### src/rtl/atm_rdr_pkg.sv
// Shared types and widths for the coherent 64-bit counter reader.
package atm_rdr_pkg;

    localparam int BUS_W = 32;
    localparam int CNT_W = 64;
    localparam int PER_W = 16;

    typedef enum logic [2:0] {
        IDLE,
        REQ_LO,
        REQ_HI,
        WAIT_HI,
        DONE
    } state_e;

endpackage

### src/rtl/atm_rdr_period_timer.sv
// Free-running auto-read period timer: emits one tick every PERIOD cycles while en is high.
module atm_rdr_period_timer
    import atm_rdr_pkg::*;
#(
    parameter int PERIOD = 0
) (
    input  logic clk,
    input  logic rst,
    input  logic en,
    output logic tick
);

    localparam logic [PER_W-1:0] RELOAD = PER_W'(PERIOD - 1);

    logic [PER_W-1:0] cnt_q, cnt_d;

    assign tick = en && (cnt_q == '0);

    always_comb begin
        cnt_d = cnt_q;
        if (en) begin
            cnt_d = tick ? RELOAD : cnt_q - 1'b1;
        end
    end

    always_ff @(posedge clk) begin
        if (rst) begin
            cnt_q <= RELOAD;
        end else begin
            cnt_q <= cnt_d;
        end
    end

endmodule

### src/rtl/atm_counter_reader.sv
// Reads a 64-bit counter as two back-to-back 32-bit beats (LSB first) so the pair is coherent.
// Optional ATM_RDR_DELTA_EN adds delta_o = new count minus previous count.
module atm_counter_reader
    import atm_rdr_pkg::*;
#(
    parameter int AUTO_PERIOD = 0
) (
    input  logic             clk,
    input  logic             rst,
    input  logic             start_i,
    input  logic             ack_i,
    input  logic [BUS_W-1:0] data_i,
    output logic             req_o,
    output logic             atomic_o,
    output logic [CNT_W-1:0] count_o,
    output logic             valid_o,
    output logic             busy_o,
    output logic             err_o
`ifdef ATM_RDR_DELTA_EN
    ,
    output logic [CNT_W-1:0] delta_o
`endif
);

    state_e           state_q, state_d;
    logic [BUS_W-1:0] lo_q, lo_d;
    logic [CNT_W-1:0] count_q, count_d;
    logic             err_q, err_d;
    logic             auto_tick;

    atm_rdr_period_timer #(
        .PERIOD(AUTO_PERIOD)
    ) u_timer (
        .clk (clk),
        .rst (rst),
        .en  (AUTO_PERIOD != 0),
        .tick(auto_tick)
    );

    assign req_o    = (state_q == REQ_LO) || (state_q == REQ_HI);
    assign atomic_o = (state_q == REQ_LO);
    assign busy_o   = (state_q != IDLE);
    assign valid_o  = (state_q == DONE);
    assign count_o  = count_q;
    assign err_o    = err_q;

    always_comb begin
        state_d = state_q;
        lo_d    = lo_q;
        count_d = count_q;
        err_d   = 1'b0;
        case (state_q)
            IDLE:    if (start_i || auto_tick) state_d = REQ_LO;
            REQ_LO:  state_d = REQ_HI;
            REQ_HI: begin
                // Ack here answers the LSB beat issued in REQ_LO.
                if (ack_i) begin
                    lo_d    = data_i;
                    state_d = WAIT_HI;
                end else begin
                    err_d   = 1'b1;
                    state_d = IDLE;
                end
            end
            WAIT_HI: begin
                if (ack_i) begin
                    count_d = {data_i, lo_q};
                    state_d = DONE;
                end else begin
                    err_d   = 1'b1;
                    state_d = IDLE;
                end
            end
            DONE:    state_d = IDLE;
            default: state_d = IDLE;
        endcase
    end

    always_ff @(posedge clk) begin
        if (rst) begin
            state_q <= IDLE;
            lo_q    <= '0;
            count_q <= '0;
            err_q   <= 1'b0;
        end else begin
            state_q <= state_d;
            lo_q    <= lo_d;
            count_q <= count_d;
            err_q   <= err_d;
        end
    end

`ifdef ATM_RDR_DELTA_EN
    logic [CNT_W-1:0] delta_q;

    // count_q still holds the previous value on the capture edge.
    always_ff @(posedge clk) begin
        if (rst) begin
            delta_q <= '0;
        end else if (state_q == WAIT_HI && ack_i) begin
            delta_q <= {data_i, lo_q} - count_q;
        end
    end

    assign delta_o = delta_q;
`endif

endmodule

### config.mk
export PLATFORM = asap7
export DESIGN_NAME = atm_counter_reader
export DESIGN_NICKNAME = d
export VERILOG_FILES = /design/src/rtl/atm_rdr_pkg.sv /design/src/rtl/atm_rdr_period_timer.sv /design/src/rtl/atm_counter_reader.sv
export SDC_FILE = /design/constraint.sdc
export NUM_CORES = 1
export LEC_CHECK = 0
export BUFFER_PORTS_ARGS = -buffer_cell BUFx2_ASAP7_75t_R
export CELL_PAD_IN_SITES_DETAIL_PLACEMENT = 1
export CELL_PAD_IN_SITES_GLOBAL_PLACEMENT = 2
export CORE_ASPECT_RATIO = 0.8
export CORE_UTILIZATION = 30
export CORNER = BC
export CTS_CLUSTER_DIAMETER = 25
export DETAILED_ROUTE_END_ITERATION = 10
export PLACE_DENSITY = 0.8
export SYNTH_ARGS = -nofsm -noshare
export SYNTH_HDL_FRONTEND = slang
export SYNTH_SLANG_ARGS = --single-unit
### constraint.sdc
# times in ps, capacitances in fF
create_clock -name clk -period 275 [get_ports clk]
set_clock_uncertainty 10 [all_clocks]
set_input_delay 55 -clock clk [delete_from_list [all_inputs] [get_ports clk]]
set_output_delay 55 -clock clk [all_outputs]
set_load 0.5 [all_outputs]
After elaboration in Yosys (flattened, before gate mapping)

Index checks and enable logic that the tools add are counted.

Register bits: 100
Latch bits: 0
Bits in writable memories: 0
Bits in read-only memories: 0
Input port bits: 36
Output and inout bits: 69
Memories: 0

$add $sub $neg: 0
Multiply operators: 0
Div/mod/pow operators: 0
Order comparisons: 0
Equality and inequality tests: 5
Shift operators: 0
Multiplexer cells: 5
Bitwise gates (word level): 1
Reduce and logical (&&, ||, !) cells: 7

Operator list:

| kind                 | number |
|---|---|
| $pmux W3 S4          | 1 |
| $eq A3 B2 Y1 const B | 2 |
| $mux W3              | 2 |
| $reduce_and A2 Y1    | 2 |
| $reduce_or A2 Y1     | 2 |
| $eq A3 B1 Y1 const B | 1 |
| $eq A3 B3 Y1 const B | 1 |
| $logic_not A3 Y1     | 1 |
| $reduce_bool A3 Y1   | 1 |
| $mux W2              | 1 |
| $ne A2 B2 Y1 const B | 1 |
| $logic_or A1 B1 Y1   | 1 |
| $mux W1              | 1 |
| $not A1 Y1           | 1 |

Longest topological paths before layout

Gate-level depths: netlist of run 1.

Word-level depth: 4
Gate-level depth with buffers: 6

By module

A second synthesis of run 1 with hierarchy kept.

Cells, all modules: 542
Area, all modules: 73.235 um^2

By module, submodules not included:

| module               | instances | cells an instance | area each (um^2) |
|---|---|---|---|
| atm_counter_reader   | 1         | 469               | 62.038 |
| atm_rdr_period_timer | 1         | 73                | 11.197 |

Worst setup path after synthesis of run 1

OpenSTA, ideal clock, no wires.

Path type: register to output
Start: register state_q[1]
End: output port req_o
Arrival: 113.4 ps
Data required time: 210.0 ps
Path slack: 96.6 ps
Cell stages (with the launch flop): 5
Buffers on the path: 2
Cell sequence: DFFHQNx1 > BUFx6f > BUFx2 > XOR2x2 > AND2x2

Longest elaborated chain between the ends: 2
Elaborated cells on any way between the ends: 3
Those cells by class: eq/ne (2); reduce/logical (1)

Ends and longest elaborated chain:

| item                                         | RTL line                 | source |
|---|---|---|
| start: declaration                           | atm_counter_reader.sv:25 | `state_e state_q, state_d;` |
| start signal: assignment                     | atm_counter_reader.sv:86 | `state_q <= state_d;` |
| $eq A3 B1 Y1 or $eq A3 B2 Y1 (tied branches) | atm_counter_reader.sv:40 | `assign req_o = (state_q == REQ_LO) \|\| (state_q == REQ_HI);` |
| $logic_or A1 B1 Y1 *                         | atm_counter_reader.sv:40 |  |
| end: declaration                             | atm_counter_reader.sv:13 | `output logic req_o,` |

Mark *: on every way between the ends. The rest lies on a longest branch, timed or not.

Worst setup path in the final report of run 1

Start: register state_q[0]
End: output port valid_o

Longest elaborated chain between the ends: 1

Ends and longest elaborated chain:

| item             | RTL line                 | source |
|---|---|---|
| $eq A3 B3 Y1     | atm_counter_reader.sv:43 | `assign valid_o = (state_q == DONE);` |
| end: declaration | atm_counter_reader.sv:16 | `output logic valid_o,` |

No other way between the ends.

==> results of run 1 <==
worst max path at each step:
stage	cells after the start	startpoint	end	slack, ps
after floorplan	4	state_q[1]$_SDFFE_PP0P_	req_o	97
after global placement	4	ack_i	lo_q[28]$_SDFFE_PP0P_	55
after detailed placement	4	ack_i	lo_q[28]$_SDFFE_PP0P_	54
after CTS	3	state_q[0]$_SDFFE_PP0P_	valid_o	8
after global routing	3	state_q[0]$_SDFFE_PP0P_	valid_o	11
final	3	state_q[0]$_SDFFE_PP0P_	valid_o	17
report_power, final:
group / switching, mW / total [mW] / internal [mW]
clock: 0.194 / 0.301 / 0.107
sequential: 0.00524 / 0.560 / 0.555
combinational: 0.0521 / 0.0835 / 0.0314
area by class of cell:
cell class | count | area (um2)
clock buffer | 11 | 1.15
clock inverter | 5 | 0.612
fill | 1268 | 140
inverter | 103 | 4.59
multi-input combinational | 239 | 26.3
sequential | 100 | 29.2
tap | 96 | 2.80
timing repair buffer | 119 | 9.13
worst max-delay path, delay by kind of cell (launching register included):
family,cells,cell delay (ps)
buffers and inverters,2,49
and+or+nand+nor,1,25
DFF,1,63
sequential cells by signal, indices dropped and copies added, names as in the netlist:
signal and cells:
count_o 64, lo_q 32, state_q 3, err_o 1
per-stage QoR:
| step | std cells | hold slack, ps | cell area, um2 |
|---|---|---|---|
| after floorplan | 505 | 38.5 | 65.8 |
| after global placement | 657 | 40.8 | 72.0 |
| after detailed placement | 657 | 41.3 | 72.0 |
| after CTS | 673 | 11.8 | 73.7 |
| after global routing | 673 | 10.3 | 73.7 |
| final | 673 | 13.1 | 73.7 |
kinds of logic (layout without fill, tap and decap cells):
group / after synthesis / count (layout) / synth area share (%)
AO/OA/AOI/OAI: 99 / 99 / 16.7
XOR/XNOR: 1 / 1 / 0.244
buffers and inverters: 166 / 238 / 15.7
flip-flops: 100 / 100 / 44.3
AND/OR/NAND/NOR: 139 / 139 / 23.0
synthesized netlist by cell type:
library cell / number
DFFHQNx1: 100
INVx1: 99
OA211x2: 64
OR5x1: 64
BUFx2: 41
AND5x1: 32
NOR2x1: 32
AO21x2: 30
BUFx6f: 12
BUFx3: 5
BUFx4f: 5
AND2x2: 3
AND3x1: 3
OA21x2: 3
AND4x1: 2
AO21x1: 2
INVx2: 2
INVx3: 2
NAND3x1: 1
OR4x1: 1
OR4x2: 1
XOR2x2: 1
routing by layer:
metal / global-route usage [%] / up-vias / wire, um
M7: 0 / - / 0
M5: 1.63 / 0 / 56
M4: 3.30 / 57 / 146
M2: 15.8 / 2751 / 684
M6: 0 / 0 / 0
M1: - / 1949 / -
M3: 13.6 / 260 / 749
repair_timing:
action / CTS / global route
endpoints found under the hold margin: 0 / 0
endpoints found under the setup margin: 0 / 1
gates resized for setup: 0 / 1
==> metrics.txt, run 1 <==
Via density 7.45; Final min period 258 ps; RR Startpoint state_q[2]$_SDFFE_PP0P_; height of the chip 15.2 um; largest net degree at the start of global routing 44; Routed WL per cell 2.43 um; die footprint 283 um2; CTS buffer count 9; Synth warnings 1; clock buffer depth 2; peak supply drop 3.44 mV; reg2reg setup slack 62 ps; worst rel slew slack 69.6%; Max Transition Viols Final 0; Worst-path clk slew 23 ps; Pleak 46.7 nW; Seq/Total Area, Yosys 44.3%; WHS Path Cells 3; Nets 608; drt first pass iters 3; count of final setup violators 0; Synth Net Count 541; Layout Utilization 34.4%; final setup margin 16.7 ps; vias in the first global route 4830; Syn Inst Count 505; root cell of the clock tree BUFx4; global-route wire length before repair 2520 um; Core Box Area 214 um2; status completed; share of layout cells above drive strength 1 41.9%; biggest area consumer among synthesized cells DFFHQNx1; Crit Path Class register to primary output; Max Clk Rate 3870 MHz; reg-to-reg endpoint count_o[57]$_SDFFE_PP0P_; hold path start ack_i; post-detail-place hpwl 1110 um; grt ovf 0; Hold Fails Final Rpt 0; commonest non-fill, non-tap cells in the layout BUFx2, INVx1, DFFHQNx1, OR5x1, OA211x2; Reg2Reg Depth 4; Crit Path Max Fanout 29; cells taking the most area after synthesis DFFHQNx1, OA211x2, OR5x1; Netlist Area Pre-Place 65.8 um2; Initial DRC Count 103; CP max stage cell DFFHQNx2; # diodes 0; Clock Sinks 100; WP data arrival 193 ps; Total Routed Length 1640 um; row count 48; hold endpoint err_o$_SDFF_PP0_; Total Power 0.944 mW; Synth top area share 44.3%; register bit total from synthesis 100; gp weighted congestion 0.540; Clock Latency Late Sink 50 ps; setup bufs post-CTS 0; Worst Path Required 210 ps; Pwr per Cell Area 12800 mW/mm2; Total Routing Usage GR 7.02%; Placement Setup Slack 53.9 ps; Setup crit end kind primary output; Slowest Stage Delay on Critical Path 63 ps; RSZ-0062 raised after global routing false; max_cap viols 0; commonest non-fill, non-tap cell in the layout BUFx2; syn_area_per_cell 0.130 um2; CP Launch Type register; cell chain of the critical path BUFx3 > AND3x1 > BUFx2; Slew @ Worst Pin 97.4 ps; Buffers on Ports 104; DIE WIDTH 18.6 um; count of cell types in the netlist 22; vias after detailed routing 5017; Clock H-tree levels 3; hold buffers post-CTS 0; area delta synth->final 12.1%; final period utilization 93.9%; DRC errors left 0; Setup TNS 0 ps; Hold WC Path Type primary input to register; CTS tree built; # IOs 105; Starting Density 30.7%; Post-DRT Antenna Nets 0
(Power assumes the default switching activity.)
==> run 2, diff against run 1 <==
==> constraint.sdc (replaced) <==
# times in ps, capacitances in fF
create_clock -name clk -period 330 [get_ports clk]
set_clock_uncertainty 10 [all_clocks]
set_input_delay 66 -clock clk [delete_from_list [all_inputs] [get_ports clk]]
set_output_delay 66 -clock clk [all_outputs]
set_load 0.5 [all_outputs]
==> metrics.txt, run 2 (synthesized netlist as in run 1, its figures left out) <==
WP data arrival 213 ps (was 193 ps); Starting Density 30.7% (unchanged); Setup TNS 0 ps (unchanged); die footprint 283 um2 (unchanged); WHS Path Cells 3 (unchanged); Final min period 289 ps; RR Startpoint state_q[2]$_SDFFE_PP0P_ (unchanged); hold endpoint err_o$_SDFF_PP0_ (unchanged); Pleak 46.7 nW (about the same); Hold WC Path Type primary input to register (unchanged); Total Routed Length 1590 um (was 1640 um); max_cap viols 0 (unchanged); reg-to-reg endpoint count_o[3]$_SDFFE_PP0P_ (was count_o[57]$_SDFFE_PP0P_); final period utilization 87.6%; post-detail-place hpwl 1040 um (was 1110 um); Reg area 29.2 um2 (about the same); vias after detailed routing 5035 (was 5017); # IOs 105 (unchanged); commonest non-fill, non-tap cells in the layout BUFx2, DFFHQNx1, INVx1, OR5x1, OA211x2 (was BUFx2, INVx1, DFFHQNx1, OR5x1, OA211x2); post-CTS resize count 0 (unchanged); Worst-path clk slew 23 ps (about the same); largest net degree at the start of global routing 100 (was 44); Clock Latency Late Sink 50 ps (about the same); fillcell total 1212 (was 1268); grt ovf 0 (unchanged); row count 48 (unchanged); Routed WL per cell 2.38 um (was 2.43 um); commonest non-fill, non-tap cell in the layout BUFx2 (unchanged); part of the power in combinational logic 8.0% (was 8.8%); CTS tree built (unchanged); area delta synth->final 11.8% (was 12.1%); global-route wire length before repair 2490 um (was 2520 um); CP max stage cell DFFHQNx1 (was DFFHQNx2); Worst Path Required 254 ps (was 210 ps); # diodes 0 (unchanged); Pwr per Cell Area 11600 mW/mm2 (was 12800 mW/mm2); Layout Utilization 34.3% (was 34.4%); peak supply drop 5.29 mV (was 3.44 mV); Clock Sinks 100 (unchanged); Slew @ Worst Pin 169 ps (was 97.4 ps); Max Clk Rate 3460 MHz; Core Box Area 214 um2 (unchanged); count of final setup violators 0 (unchanged); footprint of the multi-input gates 26.3 um2 (unchanged); cell chain of the critical path BUFx6f > XOR2x2 > AND2x2 > BUFx2 (was BUFx3 > AND3x1 > BUFx2); Flop pwr share 54.7% (was 59.3%); clock buffer depth 2 (unchanged); height of the chip 15.2 um (unchanged); share of layout cells above drive strength 1 41.2% (was 41.9%); switching share of power 23.7% (was 26.6%); Nets 602 (was 608); CP Launch Type register (unchanged); worst rel slew slack 47.2% (was 69.6%); gp weighted congestion 0.532 (was 0.540); Post-DRT Antenna Nets 0 (unchanged); hold buffers post-CTS 0 (unchanged); Slowest Stage Delay on Critical Path 44 ps (was 63 ps); number of flip-flops in the largest register 64 (unchanged); Int Power 0.649 mW (was 0.693 mW); CTS buffer count 9 (unchanged); Psw 0.202 mW (was 0.251 mW); status completed (unchanged); vias in the first global route 4775 (was 4830); reg2reg setup slack 87 ps (was 62 ps); Via density 7.55 (was 7.45); DIE WIDTH 18.6 um (unchanged); Reg2Reg Depth 4 (unchanged); Clock H-tree levels 3 (unchanged); clock power share 37.3% (was 31.9%); DRC errors left 0 (unchanged); RSZ-0062 raised after global routing false (unchanged); setup bufs post-CTS 0 (unchanged); root cell of the clock tree BUFx4 (unchanged); Hold Fails Final Rpt 0 (unchanged); hold path start ack_i (unchanged); Crit Path Max Fanout 69 (was 29); Crit Path Class register to primary output (unchanged); Setup crit end kind primary output (unchanged); Initial DRC Count 118 (was 103); Buffers on Ports 104 (unchanged); Max Transition Viols Final 0 (unchanged); Total Routing Usage GR 6.86% (was 7.02%); drt first pass iters 4 (was 3)
-- run 2: worst max-delay path: cells and delay by family (launching register included) --
family | cells | cell delay [ps]
buffers and inverters | 2 | 39
DFF | 1 | 44
and+or+nand+nor | 1 | 14
xor gates and xnor gates | 1 | 38
-- run 2: how the worst max path moves through the flow --
| stage | start | endpoint | cells after the start |
|---|---|---|---|
| floorplan | state_q[1]$_SDFFE_PP0P_ | req_o | 4 |
| detailed placement | ack_i | lo_q[20]$_SDFFE_PP0P_ | 4 |
| CTS | state_q[1]$_SDFFE_PP0P_ | busy_o | 3 |
| global placement | ack_i | count_o[44]$_SDFFE_PP0P_ | 5 |
| global route | state_q[1]$_SDFFE_PP0P_ | busy_o | 3 |
| finish | state_q[0]$_SDFFE_PP0P_ | req_o | 4 |
-- run 2: power by group through the flow --
| stage | combinational [mW] | sequential [mW] | clock [mW] |
|---|---|---|---|
| after floorplan | 0.0552 | 0.484 | 0 |
| after global placement | 0.0673 | 0.484 | 0 |
| after detailed placement | 0.0681 | 0.484 | 0 |
| after CTS | 0.0682 | 0.465 | 0.320 |
| after global routing | 0.0717 | 0.465 | 0.332 |
| final | 0.0679 | 0.465 | 0.318 |
-- run 2: final cells by class --
type / count / area share, %
flip-flops and latches: 100 / 39.7
multi-input cells: 239 / 35.7
repair buffers: 113 / 11.6
inverters: 103 / 6.25
well taps: 96 / 3.81
clock buffers: 15 / 2.84
clock inverters: 1 / 0.0991
-- run 2: routing by layer --
metal	part of all wire, %	track usage (%)	routed length, um
M2	42	16.3	660
M3	44	12.5	700
M4	9.6	3.05	153
M5	4.5	1.89	71
M6	0	0	0
M7	0	0	0
-- run 2: metrics by stage --
stage / area, um2 / hold slack [ps] / instances / setup slack (ps) / total power [mW]
detailed placement: 71.4 / 40.9 / 651 / 78.0 / 0.552
floorplan: 65.8 / 38.5 / 505 / 141 / 0.539
CTS: 73.5 / 23.4 / 667 / 44.3 / 0.853
global route: 73.5 / 21.3 / 667 / 35.4 / 0.869
global placement: 71.4 / 40.6 / 651 / 80.7 / 0.551
finish: 73.5 / 24.0 / 667 / 40.8 / 0.851
==> run 3, diff against run 2 <==
==> constraint.sdc (replaced) <==
# times in ps, capacitances in fF
create_clock -name clk -period 290 [get_ports clk]
set_clock_uncertainty 10 [all_clocks]
set_input_delay 58 -clock clk [delete_from_list [all_inputs] [get_ports clk]]
set_output_delay 58 -clock clk [all_outputs]
set_load 0.5 [all_outputs]
==> metrics.txt, run 3 (synthesized netlist as in run 1, its figures left out) <==
worst rel slew slack 67.6% (was 47.2%); Pleak 47.5 nW (was 46.7 nW); Starting Density 30.7% (unchanged); Pwr per Cell Area 13600 mW/mm2 (was 11600 mW/mm2); status completed (unchanged); peak supply drop 4.16 mV (was 5.29 mV); setup bufs post-CTS 0 (unchanged); WP data arrival 187 ps (was 213 ps); post-route cell area 74.3 um2 (was 73.5 um2); # IOs 105 (unchanged); drt first pass iters 3 (was 4); M4 WL 139 um (was 153 um); largest net degree at the start of global routing 52 (was 100); DRC errors left 0 (unchanged); root cell of the clock tree BUFx4 (unchanged); CP Launch Type register (unchanged); CTS tree built (unchanged); Nets 607 (was 602); Max Clk Rate 3920 MHz; post-detail-place hpwl 1050 um (was 1040 um); Slew @ Worst Pin 104 ps (was 169 ps); Total Routing Usage GR 6.73% (was 6.86%); fillcell total 1239 (was 1212); Reg area 29.2 um2 (unchanged); footprint of the multi-input gates 26.3 um2 (unchanged); clock buffer depth 2 (unchanged); Clock Sinks 100 (unchanged); vias in the first global route 4722 (was 4775); number of flip-flops in the largest register 64 (unchanged); die footprint 283 um2 (unchanged); M3 wire len 692 um (was 700 um); Slowest Stage Delay on Critical Path 72 ps (was 44 ps); Initial DRC Count 96 (was 118); CP max stage cell DFFHQNx1 (unchanged); Max Transition Viols Final 0 (unchanged); commonest non-fill, non-tap cells in the layout BUFx2, DFFHQNx1, INVx1, OR5x1, OA211x2 (unchanged); Crit Path Max Fanout 13 (was 69); final period utilization 87.9%; Setup TNS 0 ps (unchanged); Final min period 255 ps; Post-DRT Antenna Nets 0 (unchanged); CTS buffer count 9 (unchanged); count of final setup violators 0 (unchanged); Buffers on Ports 104 (unchanged); M2 wire length 664 um (was 660 um); gp weighted congestion 0.537 (was 0.532); # diodes 0 (unchanged); Worst Path Required 222 ps (was 254 ps); area delta synth->final 13.0% (was 11.8%); commonest non-fill, non-tap cell in the layout BUFx2 (unchanged); DIE WIDTH 18.6 um (unchanged); Area after DPL 71.8 um2 (was 71.4 um2); Core Box Area 214 um2 (unchanged); cell chain of the critical path XOR2x2 > AND2x2 > BUFx2 (was BUFx6f > XOR2x2 > AND2x2 > BUFx2); vias after detailed routing 5002 (was 5035); Crit Path Class register to primary output (unchanged); Clock Latency Late Sink 49 ps (was 50 ps); grt ovf 0 (unchanged); hold buffers post-CTS 0 (unchanged); Hold WC Path Type primary input to register (unchanged); global-route wire length before repair 2400 um (was 2490 um); Routed WL per cell 2.33 um (was 2.38 um); share of layout cells above drive strength 1 41.7% (was 41.2%); Setup crit end kind primary output (unchanged); Total Routed Length 1560 um (was 1590 um); Clock H-tree levels 3 (unchanged); Layout Utilization 34.7% (was 34.3%); post-CTS resize count 0 (unchanged); Hold Fails Final Rpt 0 (unchanged); RSZ-0062 raised after global routing false (unchanged); max_cap viols 0 (unchanged); height of the chip 15.2 um (unchanged); Worst-path clk slew 22 ps (was 23 ps); Via density 7.44 (was 7.55); row count 48 (unchanged)
## run 3: cell types whose count changed in the layout (fill, tap and decap cells not counted)
cell    delta
BUFx3      +5
BUFx12     -2
BUFx2      +2
BUFx24     +2
BUFx4f     -1
INVx3      -1
## run 3: routing by layer
metal | global-route usage (%) | vias up | share of wire, %
M7 | 0 | - | 0
M6 | 0 | 0 | 0
M5 | 2.24 | 0 | 4.3
M4 | 2.53 | 63 | 8.9
M3 | 12.8 | 277 | 44
M2 | 15.4 | 2715 | 42
M1 | - | 1947 | -
## run 3: path summary, 6_finish.rpt
path / slack [ps] / cells past startpoint / startpoint / end
min reg2reg: 41 / 2 / count_o[10]$_SDFFE_PP0P_ / count_o[10]$_SDFFE_PP0P_
max: 35 / 3 / state_q[1]$_SDFFE_PP0P_ / req_o
max reg2reg: 65 / 4 / state_q[0]$_SDFFE_PP0P_ / count_o[33]$_SDFFE_PP0P_
min: 18 / 3 / ack_i / err_o$_SDFF_PP0_
## run 3: area by class of cell
type / instances / area share [%]
Clock buffer: 16 / 3.39
Inverter: 103 / 6.18
Multi-Input combinational cell: 239 / 35.3
Sequential cell: 100 / 39.2
Tap cell: 96 / 3.77
Timing Repair Buffer: 118 / 12.1
## run 3: worst max-delay path: cells and delay by family (launching register included)
family                 cells  cell delay [ps]
XOR/XNOR                   1               38
flip-flops                 1               72
buffers and inverters      1               12
AND/OR/NAND/NOR            1               14
## run 3: through the flow
| step | power (mW) | cells | hold WS (ps) | setup WS [ps] |
|---|---|---|---|---|
| final | 1.01 | 672 | 17.8 | 35.1 |
| after global routing | 1.04 | 672 | 14.5 | 28.1 |
| after CTS | 1.02 | 672 | 15.4 | 34.0 |
| after detailed placement | 0.631 | 656 | 41.1 | 67.1 |
| after global placement | 0.630 | 656 | 40.8 | 70.4 |
| after floorplan | 0.613 | 505 | 38.5 | 109 |
## run 3: where the power goes
group / switching, mW / internal, mW / leakage [nW]
combinational: 0.0485 / 0.0293 / 28.8
sequential: 0.00536 / 0.526 / 16.5
clock: 0.176 / 0.229 / 2.23
